`config.mk`:
```
export PLATFORM = asap7
export DESIGN_NAME = flush_ctrl_unit
export DESIGN_NICKNAME = d
export VERILOG_FILES = /design/src/rtl/flush_ctrl_unit_pkg.sv /design/src/rtl/flush_ctrl_unit_prio_arb.sv /design/src/rtl/flush_ctrl_unit.sv
export SDC_FILE = /design/constraint.sdc
export NUM_CORES = 1
export LEC_CHECK = 0
export BUFFER_PORTS_ARGS = -buffer_cell BUFx2_ASAP7_75t_R
export CORE_MARGIN = 1
export CORE_UTILIZATION = 48
export CORNER = TC
export DETAILED_ROUTE_END_ITERATION = 8
export GPL_ROUTABILITY_DRIVEN = 1
export PLACE_DENSITY_LB_ADDON = 0.12
export SYNTH_ARGS = -nofsm -noshare
export SYNTH_HDL_FRONTEND = slang
export SYNTH_SLANG_ARGS = --single-unit
export TNS_END_PERCENT = 1
```
`constraint.sdc`:
```
# times in ps, capacitances in fF
create_clock -name Clk -period 284 [get_ports Clk]
set_input_delay 28.4 -clock Clk [delete_from_list [all_inputs] [get_ports Clk]]
set_output_delay 28.4 -clock Clk [all_outputs]
set_load 2 [all_outputs]
```
`src/rtl/flush_ctrl_unit_pkg.sv`:
```
// Shared types and constants for the flush/redirect controller and its arbiter.
package flush_ctrl_unit_pkg;

  typedef enum logic [1:0] {
    ST_IDLE   = 2'd0,
    ST_FLUSH  = 2'd1,
    ST_REMAP  = 2'd2,
    ST_RESUME = 2'd3
  } fcu_state_e;

  localparam int STG_FTQ       = 0;
  localparam int STG_BPCHECK   = 1;
  localparam int STG_INSTQUEUE = 2;
  localparam int STG_DECODE    = 3;
  localparam int STG_DISPATCH  = 4;
  localparam int STG_ALLRS     = 5;
  localparam int STG_EU        = 6;
  localparam int STG_LSU       = 7;

  localparam logic AbleValue   = 1'b1;
  localparam logic EnableValue = 1'b1;

endpackage

```
`src/rtl/flush_ctrl_unit_prio_arb.sv`:
```
// Fixed-priority arbiter: lowest set request index wins; one-hot and encoded grant.
module flush_prio_arb #(
  parameter int N  = 3,
  parameter int IW = (N > 1) ? $clog2(N) : 1
) (
  input  logic [N-1:0]  req_i,
  output logic [N-1:0]  gnt_oh_o,
  output logic [IW-1:0] gnt_idx_o,
  output logic          gnt_vld_o
);

  always_comb begin
    gnt_oh_o  = '0;
    gnt_idx_o = '0;
    // Walk from the lowest priority up so the highest-priority request wins last.
    for (int i = N - 1; i >= 0; i--) begin
      if (req_i[i]) begin
        gnt_oh_o    = '0;
        gnt_oh_o[i] = 1'b1;
        gnt_idx_o   = IW'(i);
      end
    end
    gnt_vld_o = |req_i;
  end

endmodule

```
`src/rtl/flush_ctrl_unit.sv`:
```
// Flush/redirect controller: priority flush grant, per-stage flush pulse, aRAT remap handshake.
// Optional FLUSH_STAT_EN adds per-source flush counters and a REMAP cycle counter.
module flush_ctrl_unit
  import flush_ctrl_unit_pkg::*;
#(
  parameter int NUM_STAGES = 8,
  parameter int NUM_SRC    = 3,
  parameter int ADDR_W     = 32,
  parameter logic [NUM_SRC*NUM_STAGES-1:0] SRC_STAGE_MASK = '1,
  parameter logic [NUM_SRC-1:0]            SRC_REMAP_MASK = 3'b001,
  parameter int REMAP_MIN_CYC = 2,
  localparam int GW = (NUM_SRC > 1) ? $clog2(NUM_SRC) : 1
) (
  input  logic                      Clk,
  input  logic                      Rest,
  input  logic [NUM_SRC-1:0]        SrcReq,
  input  logic [NUM_SRC*ADDR_W-1:0] SrcPc,
  input  logic                      RemapAck,
  output logic [NUM_STAGES-1:0]     StageFlush,
  output logic                      RedirectValid,
  output logic [ADDR_W-1:0]         RedirectPc,
  output logic                      aRATRemapping,
  output logic                      FrontStall,
  output logic                      Busy,
`ifdef FLUSH_STAT_EN
  output logic [NUM_SRC*32-1:0]     FlushCnt,
  output logic [31:0]               RemapCycCnt,
`endif
  output logic [GW-1:0]             GrantSrc
);

  localparam int CW = $clog2(REMAP_MIN_CYC + 1);
  localparam logic [CW-1:0] MIN_C = CW'(REMAP_MIN_CYC);

  fcu_state_e         state_q, state_d;
  logic [GW-1:0]      win_q, win_d;
  logic [ADDR_W-1:0]  pc_q, pc_d;
  logic [CW-1:0]      cnt_q, cnt_d;
  logic               sticky_q, sticky_d;

  logic [NUM_SRC-1:0] gnt_oh;
  logic [GW-1:0]      gnt_idx;
  logic               gnt_vld;
  logic [ADDR_W-1:0]  pc_sel;

  flush_prio_arb #(.N(NUM_SRC), .IW(GW)) u_arb (
    .req_i     (SrcReq),
    .gnt_oh_o  (gnt_oh),
    .gnt_idx_o (gnt_idx),
    .gnt_vld_o (gnt_vld)
  );

  always_comb begin
    pc_sel = '0;
    for (int s = 0; s < NUM_SRC; s++)
      if (gnt_oh[s]) pc_sel = pc_sel | SrcPc[s*ADDR_W +: ADDR_W];
  end

  always_comb begin
    state_d       = state_q;
    win_d         = win_q;
    pc_d          = pc_q;
    cnt_d         = cnt_q;
    sticky_d      = sticky_q;
    StageFlush    = '0;
    RedirectValid = 1'b0;
    RedirectPc    = '0;
    aRATRemapping = 1'b0;
    FrontStall    = 1'b0;
    case (state_q)
      ST_IDLE: begin
        if (gnt_vld) begin
          win_d   = gnt_idx;
          pc_d    = pc_sel;
          state_d = ST_FLUSH;
        end
      end
      ST_FLUSH: begin
        StageFlush    = SRC_STAGE_MASK[win_q*NUM_STAGES +: NUM_STAGES];
        RedirectValid = 1'b1;
        RedirectPc    = pc_q;
        FrontStall    = 1'b1;
        cnt_d         = CW'(1);
        sticky_d      = 1'b0;
        state_d       = SRC_REMAP_MASK[win_q] ? ST_REMAP : ST_RESUME;
      end
      ST_REMAP: begin
        aRATRemapping = 1'b1;
        FrontStall    = 1'b1;
        if (cnt_q >= MIN_C && (RemapAck || sticky_q)) begin
          sticky_d = 1'b0;
          state_d  = ST_RESUME;
        end else begin
          // An ack arriving before the minimum hold is kept until the minimum is reached.
          sticky_d = sticky_q | RemapAck;
          if (cnt_q < MIN_C) cnt_d = cnt_q + CW'(1);
        end
      end
      default: begin
        FrontStall = 1'b1;
        state_d    = ST_IDLE;
      end
    endcase
  end

  always_ff @(posedge Clk) begin
    if (Rest) begin
      state_q  <= ST_IDLE;
      win_q    <= '0;
      pc_q     <= '0;
      cnt_q    <= '0;
      sticky_q <= 1'b0;
    end else begin
      state_q  <= state_d;
      win_q    <= win_d;
      pc_q     <= pc_d;
      cnt_q    <= cnt_d;
      sticky_q <= sticky_d;
    end
  end

  assign Busy     = (state_q != ST_IDLE);
  assign GrantSrc = win_q;

`ifdef FLUSH_STAT_EN
  logic [NUM_SRC-1:0][31:0] flush_cnt_q, flush_cnt_d;
  logic [31:0]              remap_cyc_q, remap_cyc_d;

  always_comb begin
    flush_cnt_d = flush_cnt_q;
    remap_cyc_d = remap_cyc_q;
    for (int s = 0; s < NUM_SRC; s++)
      if (state_q == ST_IDLE && gnt_vld && gnt_idx == GW'(s) && flush_cnt_q[s] != 32'hFFFF_FFFF)
        flush_cnt_d[s] = flush_cnt_q[s] + 32'd1;
    if (state_q == ST_REMAP && remap_cyc_q != 32'hFFFF_FFFF)
      remap_cyc_d = remap_cyc_q + 32'd1;
  end

  always_ff @(posedge Clk) begin
    if (Rest) begin
      flush_cnt_q <= '0;
      remap_cyc_q <= '0;
    end else begin
      flush_cnt_q <= flush_cnt_d;
      remap_cyc_q <= remap_cyc_d;
    end
  end

  assign FlushCnt    = flush_cnt_q;
  assign RemapCycCnt = remap_cyc_q;
`endif

endmodule

```
**Word-level counts from Yosys, hierarchy flattened**

Index checks and enable logic that the tools add are counted.

- Add/subtract/negate cells: 1
- Multiply operators: 0
- Div/mod/pow operators: 0
- $lt $le $gt $ge: 3
- Eq/ne operators: 6
- Shift operators: 1
- Mux-type cells: 25
- Bitwise operators: 3
- Reductions and logical operators: 9

Operators with widths:

| kind | number |
|---|---|
| 2-to-1 mux 32 bit | 4 |
| OR 32 bit | 2 |
| indexed part select 24 x 6 -> 8 bit, first input constant | 1 |
| 2-to-1 mux 2 bit | 7 |
| 2-to-1 mux 3 bit | 3 |
| 2-to-1 mux 8 bit | 1 |
| inequality test 2 bit, second input constant | 4 |
| 2-to-1 mux 1 bit | 6 |
| one-hot mux 2 bit (3 select lines) | 1 |
| one-hot mux 2 bit (2 select lines) | 1 |
| AND reduction 2 bit | 2 |
| nonzero test 2 bit | 2 |
| < comparator 2 x 3 -> 1 bit, second input constant | 1 |
| AND reduction 3 bit | 1 |
| OR reduction 3 bit | 1 |
| adder 2 x 1 -> 2 bit, second input constant | 1 |
| binary-select mux 1 bit (select 2 bit) | 1 |
| == test 2 x 1 -> 1 bit, second input constant | 1 |
| == test 2 bit, second input constant | 1 |
| greater-or-equal comparator 2 bit, second input constant | 1 |
| zero test 2 bit | 1 |
| < comparator 2 bit, second input constant | 1 |
| one-hot mux 1 bit (2 select lines) | 1 |
| logical AND 1 bit | 1 |
| 2 further kinds | 2 |

- Register bits: 39
- Latch bits: 0
- RAM bits: 0
- ROM bits: 0
- Output and inout bits: 46
- Logic and storage cells: 53
- Memories kept: 0

**Longest topological paths before layout**

Gate-level depths: netlist of run 1.

- Depth after elaboration: 8
- Gate-level depth with buffers: 6

**By module**

A second synthesis of run 1 with hierarchy kept.

- Cells, all modules: 247
- Area total of the unflattened synthesis: 33.519 sq um

Modules (own cells, without submodules):

| module | times used | cells an instance | area an instance (sq um) |
|---|---|---|---|
| flush_ctrl_unit | 1 | 239 | 32.907 |
| flush_prio_arb | 1 | 8 | 0.612 |

**Worst setup path after synthesis of run 1**

OpenSTA, ideal clock, no wires.

- Path kind: reg-to-output
- Start: register state_q[0]
- End: output StageFlush[1]
- Arrival: 205.3 ps
- Required time: 255.6 ps
- Setup slack: 50.3 ps
- Cell stages (with the launch flop): 7
- Cells stage by stage: DFFHQNx1 > BUFx3 > INVx1 > NAND2x1 > INVx1 > OA21x2 > BUFx2

- Word-level cells in the longest chain between the ends: 2

RTL lines:

| what | line | RTL |
|---|---|---|
| from (decl) | flush_ctrl_unit.sv:35 | `fcu_state_e state_q, state_d;` |
| from (signal assigned) | flush_ctrl_unit.sv:114 | `state_q <= state_d;` |
| == test 2 x 1 -> 1 bit | flush_ctrl_unit.sv:70 | `case (state_q)` |
| 2-to-1 mux 8 bit | flush_ctrl_unit.sv:70 |  |
| to (decl) | flush_ctrl_unit.sv:19 | `output logic [NUM_STAGES-1:0] StageFlush,` |

Every way passes these cells.

**Final worst setup path of run 1**

- Start: register state_q[0]
- End: output RedirectPc[28]

- Word-level cells in the longest chain between the ends: 2

RTL lines:

| what | line | RTL |
|---|---|---|
| == test 2 x 1 -> 1 bit | flush_ctrl_unit.sv:70 |  |
| 2-to-1 mux 32 bit | flush_ctrl_unit.sv:70 |  |
| to (decl) | flush_ctrl_unit.sv:21 | `output logic [ADDR_W-1:0] RedirectPc,` |

Every way passes these cells.

==> run metrics, run 1 <==
status=finished, final reports clean; Gate power share=around two fifths; synth top area cells=DFFHQNx1 (29%), AO21x1 (15%), NOR2x1 (15%), OA211x2 (10%), OA21x2 (9.4%); Crit path max-delay family=buffers and inverters; CTS sink cnt=39; crit share post-route=between 90% and 100%; wire length per cell=approximately 1.8 um; internal power=~0.00035 W; Area growth syn-to-layout=31.1%; Die Y=between 10 and 15 um; clock-pin slew on the worst setup and hold paths=between 30 and 40 ps; Worst setup EP type=primary output; WL M3=454 um; clk_skew=4.32 ps; power share of the clock group=between 15 and 20%; top cells by count, synth=AO21x1 (67), NOR2x1 (65), DFFHQNx1 (39); Critical Path AT=about 250 ps; fraction of layout cells with a size suffix above 1=between 50% and 60%; Post-Syn Instances=roughly 340; Main synth FF type=DFFHQNx1; Core ar.=between 70 and 80 um^2; crit path kind=flop to primary output; num ports=approximately 150; Synth async-reset ratio=0%; post-synth top area cell=DFFHQNx1; total gr overflow=0; Pwr Density=around 10000 mW/mm^2; clk buf depth=2; Num CTS Buffers=5; DP HPWL=between 700 and 800 um; max cap viols=0; die width=11.0 um; FF+latch count, synth=39; LEAKAGE=45.0 nW; Slew Limit Fails=0; worst hold path type=input pin to flop; Avg Synthesized Cell Area=~0.11 um^2; most used cell, CP=BUFx6f; row count=33; setup TNS=0 ps; largest net degree at the start of global routing=36; GP Congestion=between 0.5 and 0.6; RSZ-0062 raised after global routing=yes; routed wire length=approximately 1000 um; post-CTS setup buffers=0; Tot Pwr=0.000519 W; crit-path max cell delay=around 64 ps; r2r startpoint=state_q[1]; Initial DRC Count=between 80 and 90; Worst-Margin Slew=roughly 92 ps; Synth warnings=1; critical-path cell list=BUFx6f -> INVx2 -> NAND2x2 -> BUFx6f -> NOR2x1 -> BUFx2; Sw Ratio=between 30% and 40%; slowest CP cell=DFFHQNx1; worst setup path startpoint=state_q[0]; area of placed instances=~50 um^2; Vias=approximately 3.5k; final antenna-violating net count=0; CTS tree=built; global-route wire length before repair=1610 um; Global Route Usage Sum=a little over 10%; peak fanout along the critical path=14; CTS Root Cell=BUFx2; endpoints failing hold=0; Die ar.=~120 um^2; sequential-to-total area share from yosys stat=29.0%; # diodes=0; Synth cell types=22; post-route minimum period=~280 ps; crit start category=flop; DR pass1 iterations=3; PnR worst setup slack=just under 5 ps; DR DRC count=0; NumNets Final=slightly below 600; DR WL M4=about 100 um; FILL cells=a little under 500; WL M2=about 360 um; Max Freq=roughly 3600 MHz; net load switching power=between 0.00015 and 0.0002 W; htree depth=2; worst path bufs/invs=4; Required @ worst endpoint=between 200 and 300 ps; Port Buffer Count=about 150; design area=51.4 um^2; most used standard cell by instance count after synthesis=AO21x1; top cell type's share of synthesized area=about 29%; DR vias/cell=around 6.5; pre-CTS WS=about 34 ps; vias in the first global route=3514; clock latency on the worst-skew pair=53 ps; Max VDD drop=2.85 mV; Mapped Area=roughly 39 um^2; HP Start=Rest; Slew headroom=71.2%; Reg power frac=~41%; Post-Syn Nets=~450; Initial Utilization=49.1%; final setup fails=0
state kept, by name (all words and copies together), names as in the netlist:
signal    count
GrantSrc      2
sticky_q      1
pc_q         32
state_q       2
cnt_q         2
tightest hold or removal path: cells and delay by family:
family          cells  cell delay, ps
buf+inv             2              36
compound gates      1              12
power by group through the flow:
| stage | sequential, W | combinational [W] | clock, W |
|---|---|---|---|
| 2_1_floorplan | 0.000216 | 0.000169 | 0 |
| 3_3_place_gp | 0.000218 | 0.000211 | 0 |
| 3_5_place_dp | 0.000217 | 0.000214 | 0 |
| 4_1_cts | 0.000211 | 0.000217 | 0.0000922 |
| 5_1_grt | 0.000212 | 0.000227 | 0.0000971 |
| 6_report | 0.000211 | 0.000217 | 0.0000913 |
per-stage QoR:
stage	std cells	util (%)	hold WS [ps]
finish	544	64.3	5.69
global route	544	64.3	3.24
CTS	543	64.2	2.31
floorplan	343	-	24.1
detailed placement	534	62.9	52.6
global placement	534	62.9	52.2
final cells by class:
class | count | area, um^2 | share of cell area (%)
well taps | 66 | 1.92 | 3.75
inverters | 13 | 0.598 | 1.16
flip-flops and latches | 39 | 11.4 | 22.1
multi-input cells | 253 | 24.2 | 47.1
repair buffers | 165 | 12.6 | 24.4
clock buffers | 8 | 0.714 | 1.39
final timing paths:
kind,endpoint,depth (start not counted),slack [ps]
hold reg to reg,pc_q[31],2,77
hold / removal,cnt_q[0],3,6
setup reg to reg,pc_q[31],5,15
setup / recovery,RedirectPc[28],6,5
kinds of logic after synthesis:
| family | count (synthesis) | share of synthesized area (%) |
|---|---|---|
| simple gates | 108 | 24.3 |
| buf+inv | 51 | 9.37 |
| compound gates | 145 | 37.4 |
| flops | 39 | 29.0 |
metal layers:
metal,track usage (%),vias up,share of wire (%)
M7,0,-,0
M6,0,0,0
M5,5.22,0,7.6
M4,4.24,83,10
M3,19.1,253,45
M2,20.9,1765,36
M1,-,1435,-
timing repair:
| item | 4_1_cts | 5_1_grt |
|---|---|---|
| hold endpoints to repair | 3 | 1 |
| hold buffers | 1 | 1 |
| setup endpoints to repair | 40 | 37 |
| gates resized for setup | 8 | 1 |
layout by cell type, fill, tap and decap left out:
| cell type | netlist | routed |
|---|---|---|
| AND2x2 | 36 | 36 |
| AND2x4 | 1 | 1 |
| AND3x1 | 2 | 2 |
| AO21x1 | 67 | 67 |
| AO221x1 | 1 | 1 |
| AO32x1 | 1 | 1 |
| AOI211x1 | 1 | 1 |
| AOI221x1 | 1 | 1 |
| AOI22x1 | 1 | 1 |
| BUFx10 | 0 | 1 |
| BUFx2 | 29 | 156 |
| BUFx3 | 5 | 10 |
| BUFx4f | 1 | 2 |
| BUFx6f | 3 | 4 |
| DFFHQNx1 | 39 | 39 |
| INVx1 | 13 | 11 |
| INVx2 | 0 | 2 |
| NAND2x1 | 2 | 1 |
| NAND2x2 | 0 | 1 |
| NOR2x1 | 65 | 65 |
| OA211x2 | 34 | 34 |
| OA21x2 | 36 | 36 |
| OAI21x1 | 3 | 3 |
| OR2x2 | 1 | 1 |
| OR3x1 | 1 | 1 |
No activity file was read; power rests on OpenSTA's default activity.
==> run 2: changes to the inputs <==
--- a/config.mk
+++ b/config.mk
@@ -7,11 +7,10 @@
 export LEC_CHECK = 0
 export BUFFER_PORTS_ARGS = -buffer_cell BUFx2_ASAP7_75t_R
 export CORE_MARGIN = 1
-export CORE_UTILIZATION = 48
+export CORE_UTILIZATION = 25
 export CORNER = TC
 export DETAILED_ROUTE_END_ITERATION = 8
 export GPL_ROUTABILITY_DRIVEN = 1
-export PLACE_DENSITY_LB_ADDON = 0.12
 export SYNTH_ARGS = -nofsm -noshare
 export SYNTH_HDL_FRONTEND = slang
 export SYNTH_SLANG_ARGS = --single-unit
==> run 2 against run 1 <==
  * Die area is 73% higher
  * Routed wire length up 16%
  * Maximum frequency shrank 0.48%
  * Global-route usage down 3.5 points
  * Final cell count rose by 5.9%
==> run metrics, run 2 (synthesis results as in run 1) <==
status=finished, final reports clean (unchanged); RSZ-0062 raised after global routing=yes (unchanged); worst hold path depth=3 (unchanged); pre-CTS WS=30.4 ps (was 33.6 ps); endpoints failing hold=0 (unchanged); post-route minimum period=280 ps (was 279 ps); Worst setup EP type=primary output (unchanged); LEAKAGE=48.0 nW (was 45.0 nW); Area growth syn-to-layout=36.5% (was 31.1%); crit share post-route=98.7% (was 98.3%); DR pass1 iterations=4 (was 3); critical path depth in cells=6 (unchanged); Sw Ratio=32.5% (was 33.2%); final setup fails=0 (unchanged); Port Buffer Count=147 (unchanged); Global Route Usage Sum=6.54% (was 10.1%); most frequent cells in the layout=BUFx2 (127), AO21x1 (67), NOR2x1 (65), DFFHQNx1 (39) (was BUFx2 (156), AO21x1 (67), NOR2x1 (65), DFFHQNx1 (39)); vias in the first global route=3628 (was 3514); htree depth=2 (unchanged); max reg flops=32 (unchanged); peak fanout along the critical path=7 (was 14); worst reg2reg path depth=5 (unchanged); Reg power frac=38.6% (was 40.7%); Pwr Density=10200 mW/mm^2 (was 10100 mW/mm^2); max cap viols=0 (unchanged); crit start category=flop (unchanged); largest net degree at the start of global routing=36 (unchanged); commonest non-fill, non-tap cell in the layout=BUFx2 (unchanged); Worst Hold End=cnt_q[0] (unchanged); Initial Utilization=25.3% (was 49.1%); wire length per cell=2.01 um (was 1.83 um); Slew headroom=74.1% (was 71.2%); CTS sink cnt=39 (unchanged); crit path kind=flop to primary output (unchanged); net load switching power=0.000178 W (was 0.000172 W); Required @ worst endpoint=256 ps (about the same); routed wire length=1160 um (was 998 um); clk_skew=2.58 ps (was 4.32 ps); Slew Limit Fails=0 (unchanged); DR vias/cell=6.24 (was 6.50); Core ar.=155 um^2 (was 79.9 um^2); clock-pin slew on the worst setup and hold paths=23 ps (was 35 ps); power share of the clock group=18.4% (was 17.6%); GP Congestion=0.576 (was 0.542); final antenna-violating net count=0 (unchanged); slowest CP cell=DFFHQNx1 (unchanged); DR DRC count=0 (unchanged); CTS tree=built (unchanged); r2r startpoint=state_q[1] (unchanged); Max VDD drop=2.32 mV (was 2.85 mV); flop-to-flop setup slack=22 ps (was 15 ps); setup TNS=0 ps (unchanged); Max Freq=3570 MHz (was 3580 MHz); Die ar.=211 um^2 (was 122 um^2); DP HPWL=897 um (was 766 um); Initial DRC Count=45 (was 84); NumNets Final=585 (was 579); Vias=3597 (was 3536); Die Y=14.5 um (was 11.0 um); post-layout util=34.5% (was 64.3%); # diodes=0 (unchanged); DR WL M4=96 um (was 104 um); critical-path cell list=BUFx6f -> INVx4 -> NAND2x2 -> BUFx4f -> NOR2x1 -> BUFx2 (was BUFx6f -> INVx2 -> NAND2x2 -> BUFx6f -> NOR2x1 -> BUFx2); Critical Path AT=252 ps (was 251 ps); WL M3=492 um (was 454 um); Num CTS Buffers=5 (unchanged); Largest Register=pc_q (unchanged); crit-path max cell delay=61 ps (was 64 ps); WL M2=469 um (was 364 um); fraction of layout cells with a size suffix above 1=59.9% (was 59.4%); reg2reg end=pc_q[31] (unchanged); Crit path max-delay family=buffers and inverters (unchanged); total gr overflow=0 (unchanged); HP Start=Rest (unchanged); row count=46 (was 33); Worst-Margin Slew=83.0 ps (was 92.0 ps); clk buf depth=2 (unchanged); die width=14.5 um (was 11.0 um); Gate power share=43.0% (was 41.8%); global-route wire length before repair=1750 um (was 1610 um); CTS Root Cell=BUFx4 (was BUFx2); PnR worst setup slack=3.57 ps (was 4.92 ps); clock latency on the worst-skew pair=55 ps (was 53 ps); internal power=0.000369 W (was 0.000347 W); worst hold path type=input pin to flop (unchanged); worst path bufs/invs=4 (unchanged); worst setup path startpoint=state_q[0] (unchanged); num ports=148 (unchanged); Max Used Layer=M5 (unchanged)
## run 2: timing repair
action | in CTS | in global routing
hold buffers | 1 | 0
setup buffers | 0 | 3
resized for setup | 7 | 33
gates cloned | 1 | 3
endpoints found under the hold margin | 3 | 0
endpoints found under the setup margin | 40 | 40
pin swaps | 0 | 0
## run 2: power by group through the flow
stage | combinational [W] | clock (W) | sequential, W
3_5_place_dp | 0.000218 | 0 | 0.000218
5_1_grt | 0.000247 | 0.000109 | 0.000213
2_1_floorplan | 0.000169 | 0 | 0.000216
4_1_cts | 0.000223 | 0.000103 | 0.000211
3_3_place_gp | 0.000217 | 0 | 0.000218
6_report | 0.000235 | 0.000101 | 0.000211
## run 2: cell type report
type	instances	area [um^2]
Clock buffer	8	0.816
Fill cell	773	101
Inverter	13	0.627
Multi-Input combinational cell	253	24.2
Sequential cell	39	11.4
Tap cell	92	2.68
Timing Repair Buffer	171	13.8
## run 2: worst max path at each step
stage	endpoint	slack (ps)
final	RedirectPc[24]	4
after detailed placement	pc_q[0]	30
after CTS	RedirectPc[7]	-2
after floorplan	StageFlush[1]	50
after global routing	StageFlush[1]	-8
after global placement	pc_q[6]	35
## run 2: stage by stage
stage                     power [W]  cells  hold slack, ps  area, um^2
after floorplan            0.000385    343            24.1        39.2
after global routing       0.000569    576            2.32        53.5
after CTS                  0.000537    570            2.56        52.4
final                      0.000547    576            5.00        53.5
after detailed placement   0.000436    560            52.2        51.2
after global placement     0.000435    560            51.3        51.2
## run 2: per-layer routing
| layer | GRT usage, % | up-vias |
|---|---|---|
| M1 | - | 1447 |
| M2 | 14.5 | 1850 |
| M3 | 11.6 | 212 |
| M4 | 2.50 | 88 |
| M5 | 3.60 | 0 |
| M6 | 0 | 0 |
| M7 | 0 | - |
## run 2: worst reg2reg max path: stages (launching register included)
cell      delay (ps)
DFFHQNx1          71
AND2x2            42
AND2x4            42
BUFx3             39
OA211x2           42
OA21x2            24
==> run 3: changes to the inputs <==
==> constraint.sdc (replaced) <==
# times in ps, capacitances in fF
create_clock -name Clk -period 320 [get_ports Clk]
set_input_delay 32 -clock Clk [delete_from_list [all_inputs] [get_ports Clk]]
set_output_delay 32 -clock Clk [all_outputs]
set_load 2 [all_outputs]
==> run 3 against run 2 <==
  * Die area is the same
  * Hold slack gained 0.34 ps
  * Non-clock buffer count shrank 12
  * Register-to-register slack gained 14 ps
  * Critical path type unchanged
  * Flip-flop and latch count is the same
  * Via count shrank 2.3%
  * Power shrank 14%
  * Clock power is essentially flat
==> run metrics, run 3 (synthesis results as in run 1) <==
status=finished, final reports clean (unchanged); GR Layer Usage M3=12.2% (was 11.6%); CTS tree=built (unchanged); total gr overflow=0 (unchanged); crit share post-route=between 90% and 100%; NumNets Final=573 (was 585); post-layout util=33.4% (was 34.5%); most frequent cells in the layout=BUFx2 (148), AO21x1 (67), NOR2x1 (65), DFFHQNx1 (39) (was BUFx2 (127), AO21x1 (67), NOR2x1 (65), DFFHQNx1 (39)); net load switching power=0.000156 W (was 0.000178 W); FILL cells=772 (was 773); GP Congestion=0.579 (was 0.576); Num CTS Buffers=5 (unchanged); Die ar.=211 um^2 (unchanged); Crit path max-delay family=buffers and inverters (unchanged); LEAKAGE=44.5 nW (was 48.0 nW); global-route wire length before repair=1710 um (was 1750 um); GRT busiest layer=M2 (unchanged); clk_skew=4.13 ps (was 2.58 ps); worst hold path type=input pin to flop (unchanged); Non-Filler Instances=564 (was 576); row count=46 (unchanged); largest net degree at the start of global routing=65 (was 36); Gate power share=39.7% (was 43.0%); DP HPWL=883 um (was 897 um); post-route minimum period=between 200 and 300 ps; most used cell, CP=INVx1; critical-path cell list=BUFx3 -> INVx1 -> NAND2x2 -> INVx1 -> OA21x2 -> BUFx2 (was BUFx6f -> INVx4 -> NAND2x2 -> BUFx4f -> NOR2x1 -> BUFx2); Vias=3515 (was 3597); Largest Register=pc_q (unchanged); Slew headroom=57.2% (was 74.1%); commonest non-fill, non-tap cell in the layout=BUFx2 (unchanged); Reg power frac=39.6% (was 38.6%); vias in the first global route=3598 (was 3628); RSZ-0062 raised after global routing=no (was yes); routed wire length=1120 um (was 1160 um); fraction of layout cells with a size suffix above 1=58.5% (was 59.9%); max reg flops=32 (unchanged); Slew Limit Fails=0 (unchanged); DR vias/cell=6.23 (was 6.24); Port Buffer Count=147 (unchanged); CTS Root Cell=BUFx4 (unchanged); Core ar.=155 um^2 (unchanged); Max VDD drop=1.88 mV (was 2.32 mV); max cap viols=0 (unchanged); Initial DRC Count=51 (was 45); Tot Pwr=0.000473 W (was 0.000547 W); Max Freq=~3300 MHz; Critical Path AT=267 ps (was 252 ps); Global Route Usage Sum=6.37% (was 6.54%); Area growth syn-to-layout=31.9% (was 36.5%); clk buf depth=2 (unchanged); DR pass1 iterations=2 (was 4); crit-path max cell delay=58 ps (was 61 ps); Worst-Margin Slew=137 ps (was 83.0 ps); CTS sink cnt=39 (unchanged); M2 Use GR=12.7% (was 14.5%); crit path kind=flop to primary output (unchanged); Worst setup EP type=primary output (unchanged); DR DRC count=0 (unchanged); slowest CP cell=DFFHQNx1 (unchanged); final setup fails=0 (unchanged); Pwr Density=9150 mW/mm^2 (was 10200 mW/mm^2); endpoints failing hold=0 (unchanged); htree depth=2 (unchanged); clock-pin slew on the worst setup and hold paths=25 ps (was 23 ps); internal power=0.000317 W (was 0.000369 W); Required @ worst endpoint=288 ps (was 256 ps); wire length per cell=1.99 um (was 2.01 um); power share of the clock group=20.7% (was 18.4%); worst path bufs/invs=4 (unchanged); num ports=148 (unchanged); Initial Utilization=25.3% (unchanged); crit start category=flop (unchanged); Placed Cells=555 (was 560); M4 usage=3.27% (was 2.50%); Sw Ratio=33.0% (was 32.5%); # diodes=0 (unchanged); Die Y=14.5 um (unchanged); final antenna-violating net count=0 (unchanged); die width=14.5 um (unchanged); clock latency on the worst-skew pair=57 ps (was 55 ps); peak fanout along the critical path=8 (was 7); setup TNS=0 ps (unchanged)
-- run 3: changes by cell type in the layout (fill, tap and decap cells not counted) --
cell / previous run / this run
BUFx2: 127 / 148
BUFx4f: 3 / 2
BUFx6f: 8 / 3
INVx4: 1 / 0
BUFx3: 35 / 7
INVx2: 1 / 0
BUFx10: 0 / 1
BUFx12f: 1 / 0
INVx1: 11 / 13
INVx3: 0 / 1
-- run 3: cell type report --
| type | instances | area, um^2 | share of cell area, % |
|---|---|---|---|
| clock buffers | 7 | 0.831 | 1.61 |
| clock inverters | 1 | 0.0729 | 0.141 |
| inverters | 13 | 0.569 | 1.10 |
| multi-input cells | 253 | 24.2 | 46.8 |
| flip-flops and latches | 39 | 11.4 | 22.0 |
| well taps | 92 | 2.68 | 5.19 |
| repair buffers | 159 | 12.0 | 23.1 |
-- run 3: per-layer routing --
layer  share of wire, %  routed length, um
M2                   38                428
M3                   44                496
M4                   10                115
M5                  7.1                 79
M6                    0                  0
M7                    0                  0
-- run 3: metrics by stage --
stage               instance area, um^2  hold slack, ps  worst slack, ps
detailed placement                 50.6            55.7             39.4
floorplan                          39.2            27.7             82.7
global placement                   50.6            55.2             42.8
global route                       51.7            3.90             4.93
finish                             51.7            5.34             21.3
CTS                                51.5            4.32             4.48
-- run 3: repair_timing --
item / CTS / global route
endpoints found under the hold margin: 3 / 0
setup buffers: 0 / 0
hold buffers: 1 / 0
gates resized for setup: 0 / 5
setup endpoints to repair: 0 / 25
-- run 3: power groups by stage --
stage          Clock (W)  Sequential (W)  Combinational, W
2_1_floorplan          0        0.000191          0.000150
3_3_place_gp           0        0.000193          0.000187
3_5_place_dp           0        0.000193          0.000188
4_1_cts         0.000100        0.000187          0.000188
5_1_grt         0.000105        0.000188          0.000198
6_report       0.0000979        0.000187          0.000188
-- run 3: worst reg2reg max path: stages, from the launching register on --
cell,delay [ps]
DFFHQNx1,72
AND2x2,42
AND2x4,64
OA211x2,77
OA21x2,24
-- run 3: final timing paths --
kind          startpoint       endpoint  slack [ps]  cells after the start
max reg2reg   state_q[1]       pc_q[31]          37                      4
min             RemapAck     state_q[0]           5                      3
max           state_q[0]  StageFlush[0]          21                      6
min reg2reg  GrantSrc[0]     state_q[0]          73                      2
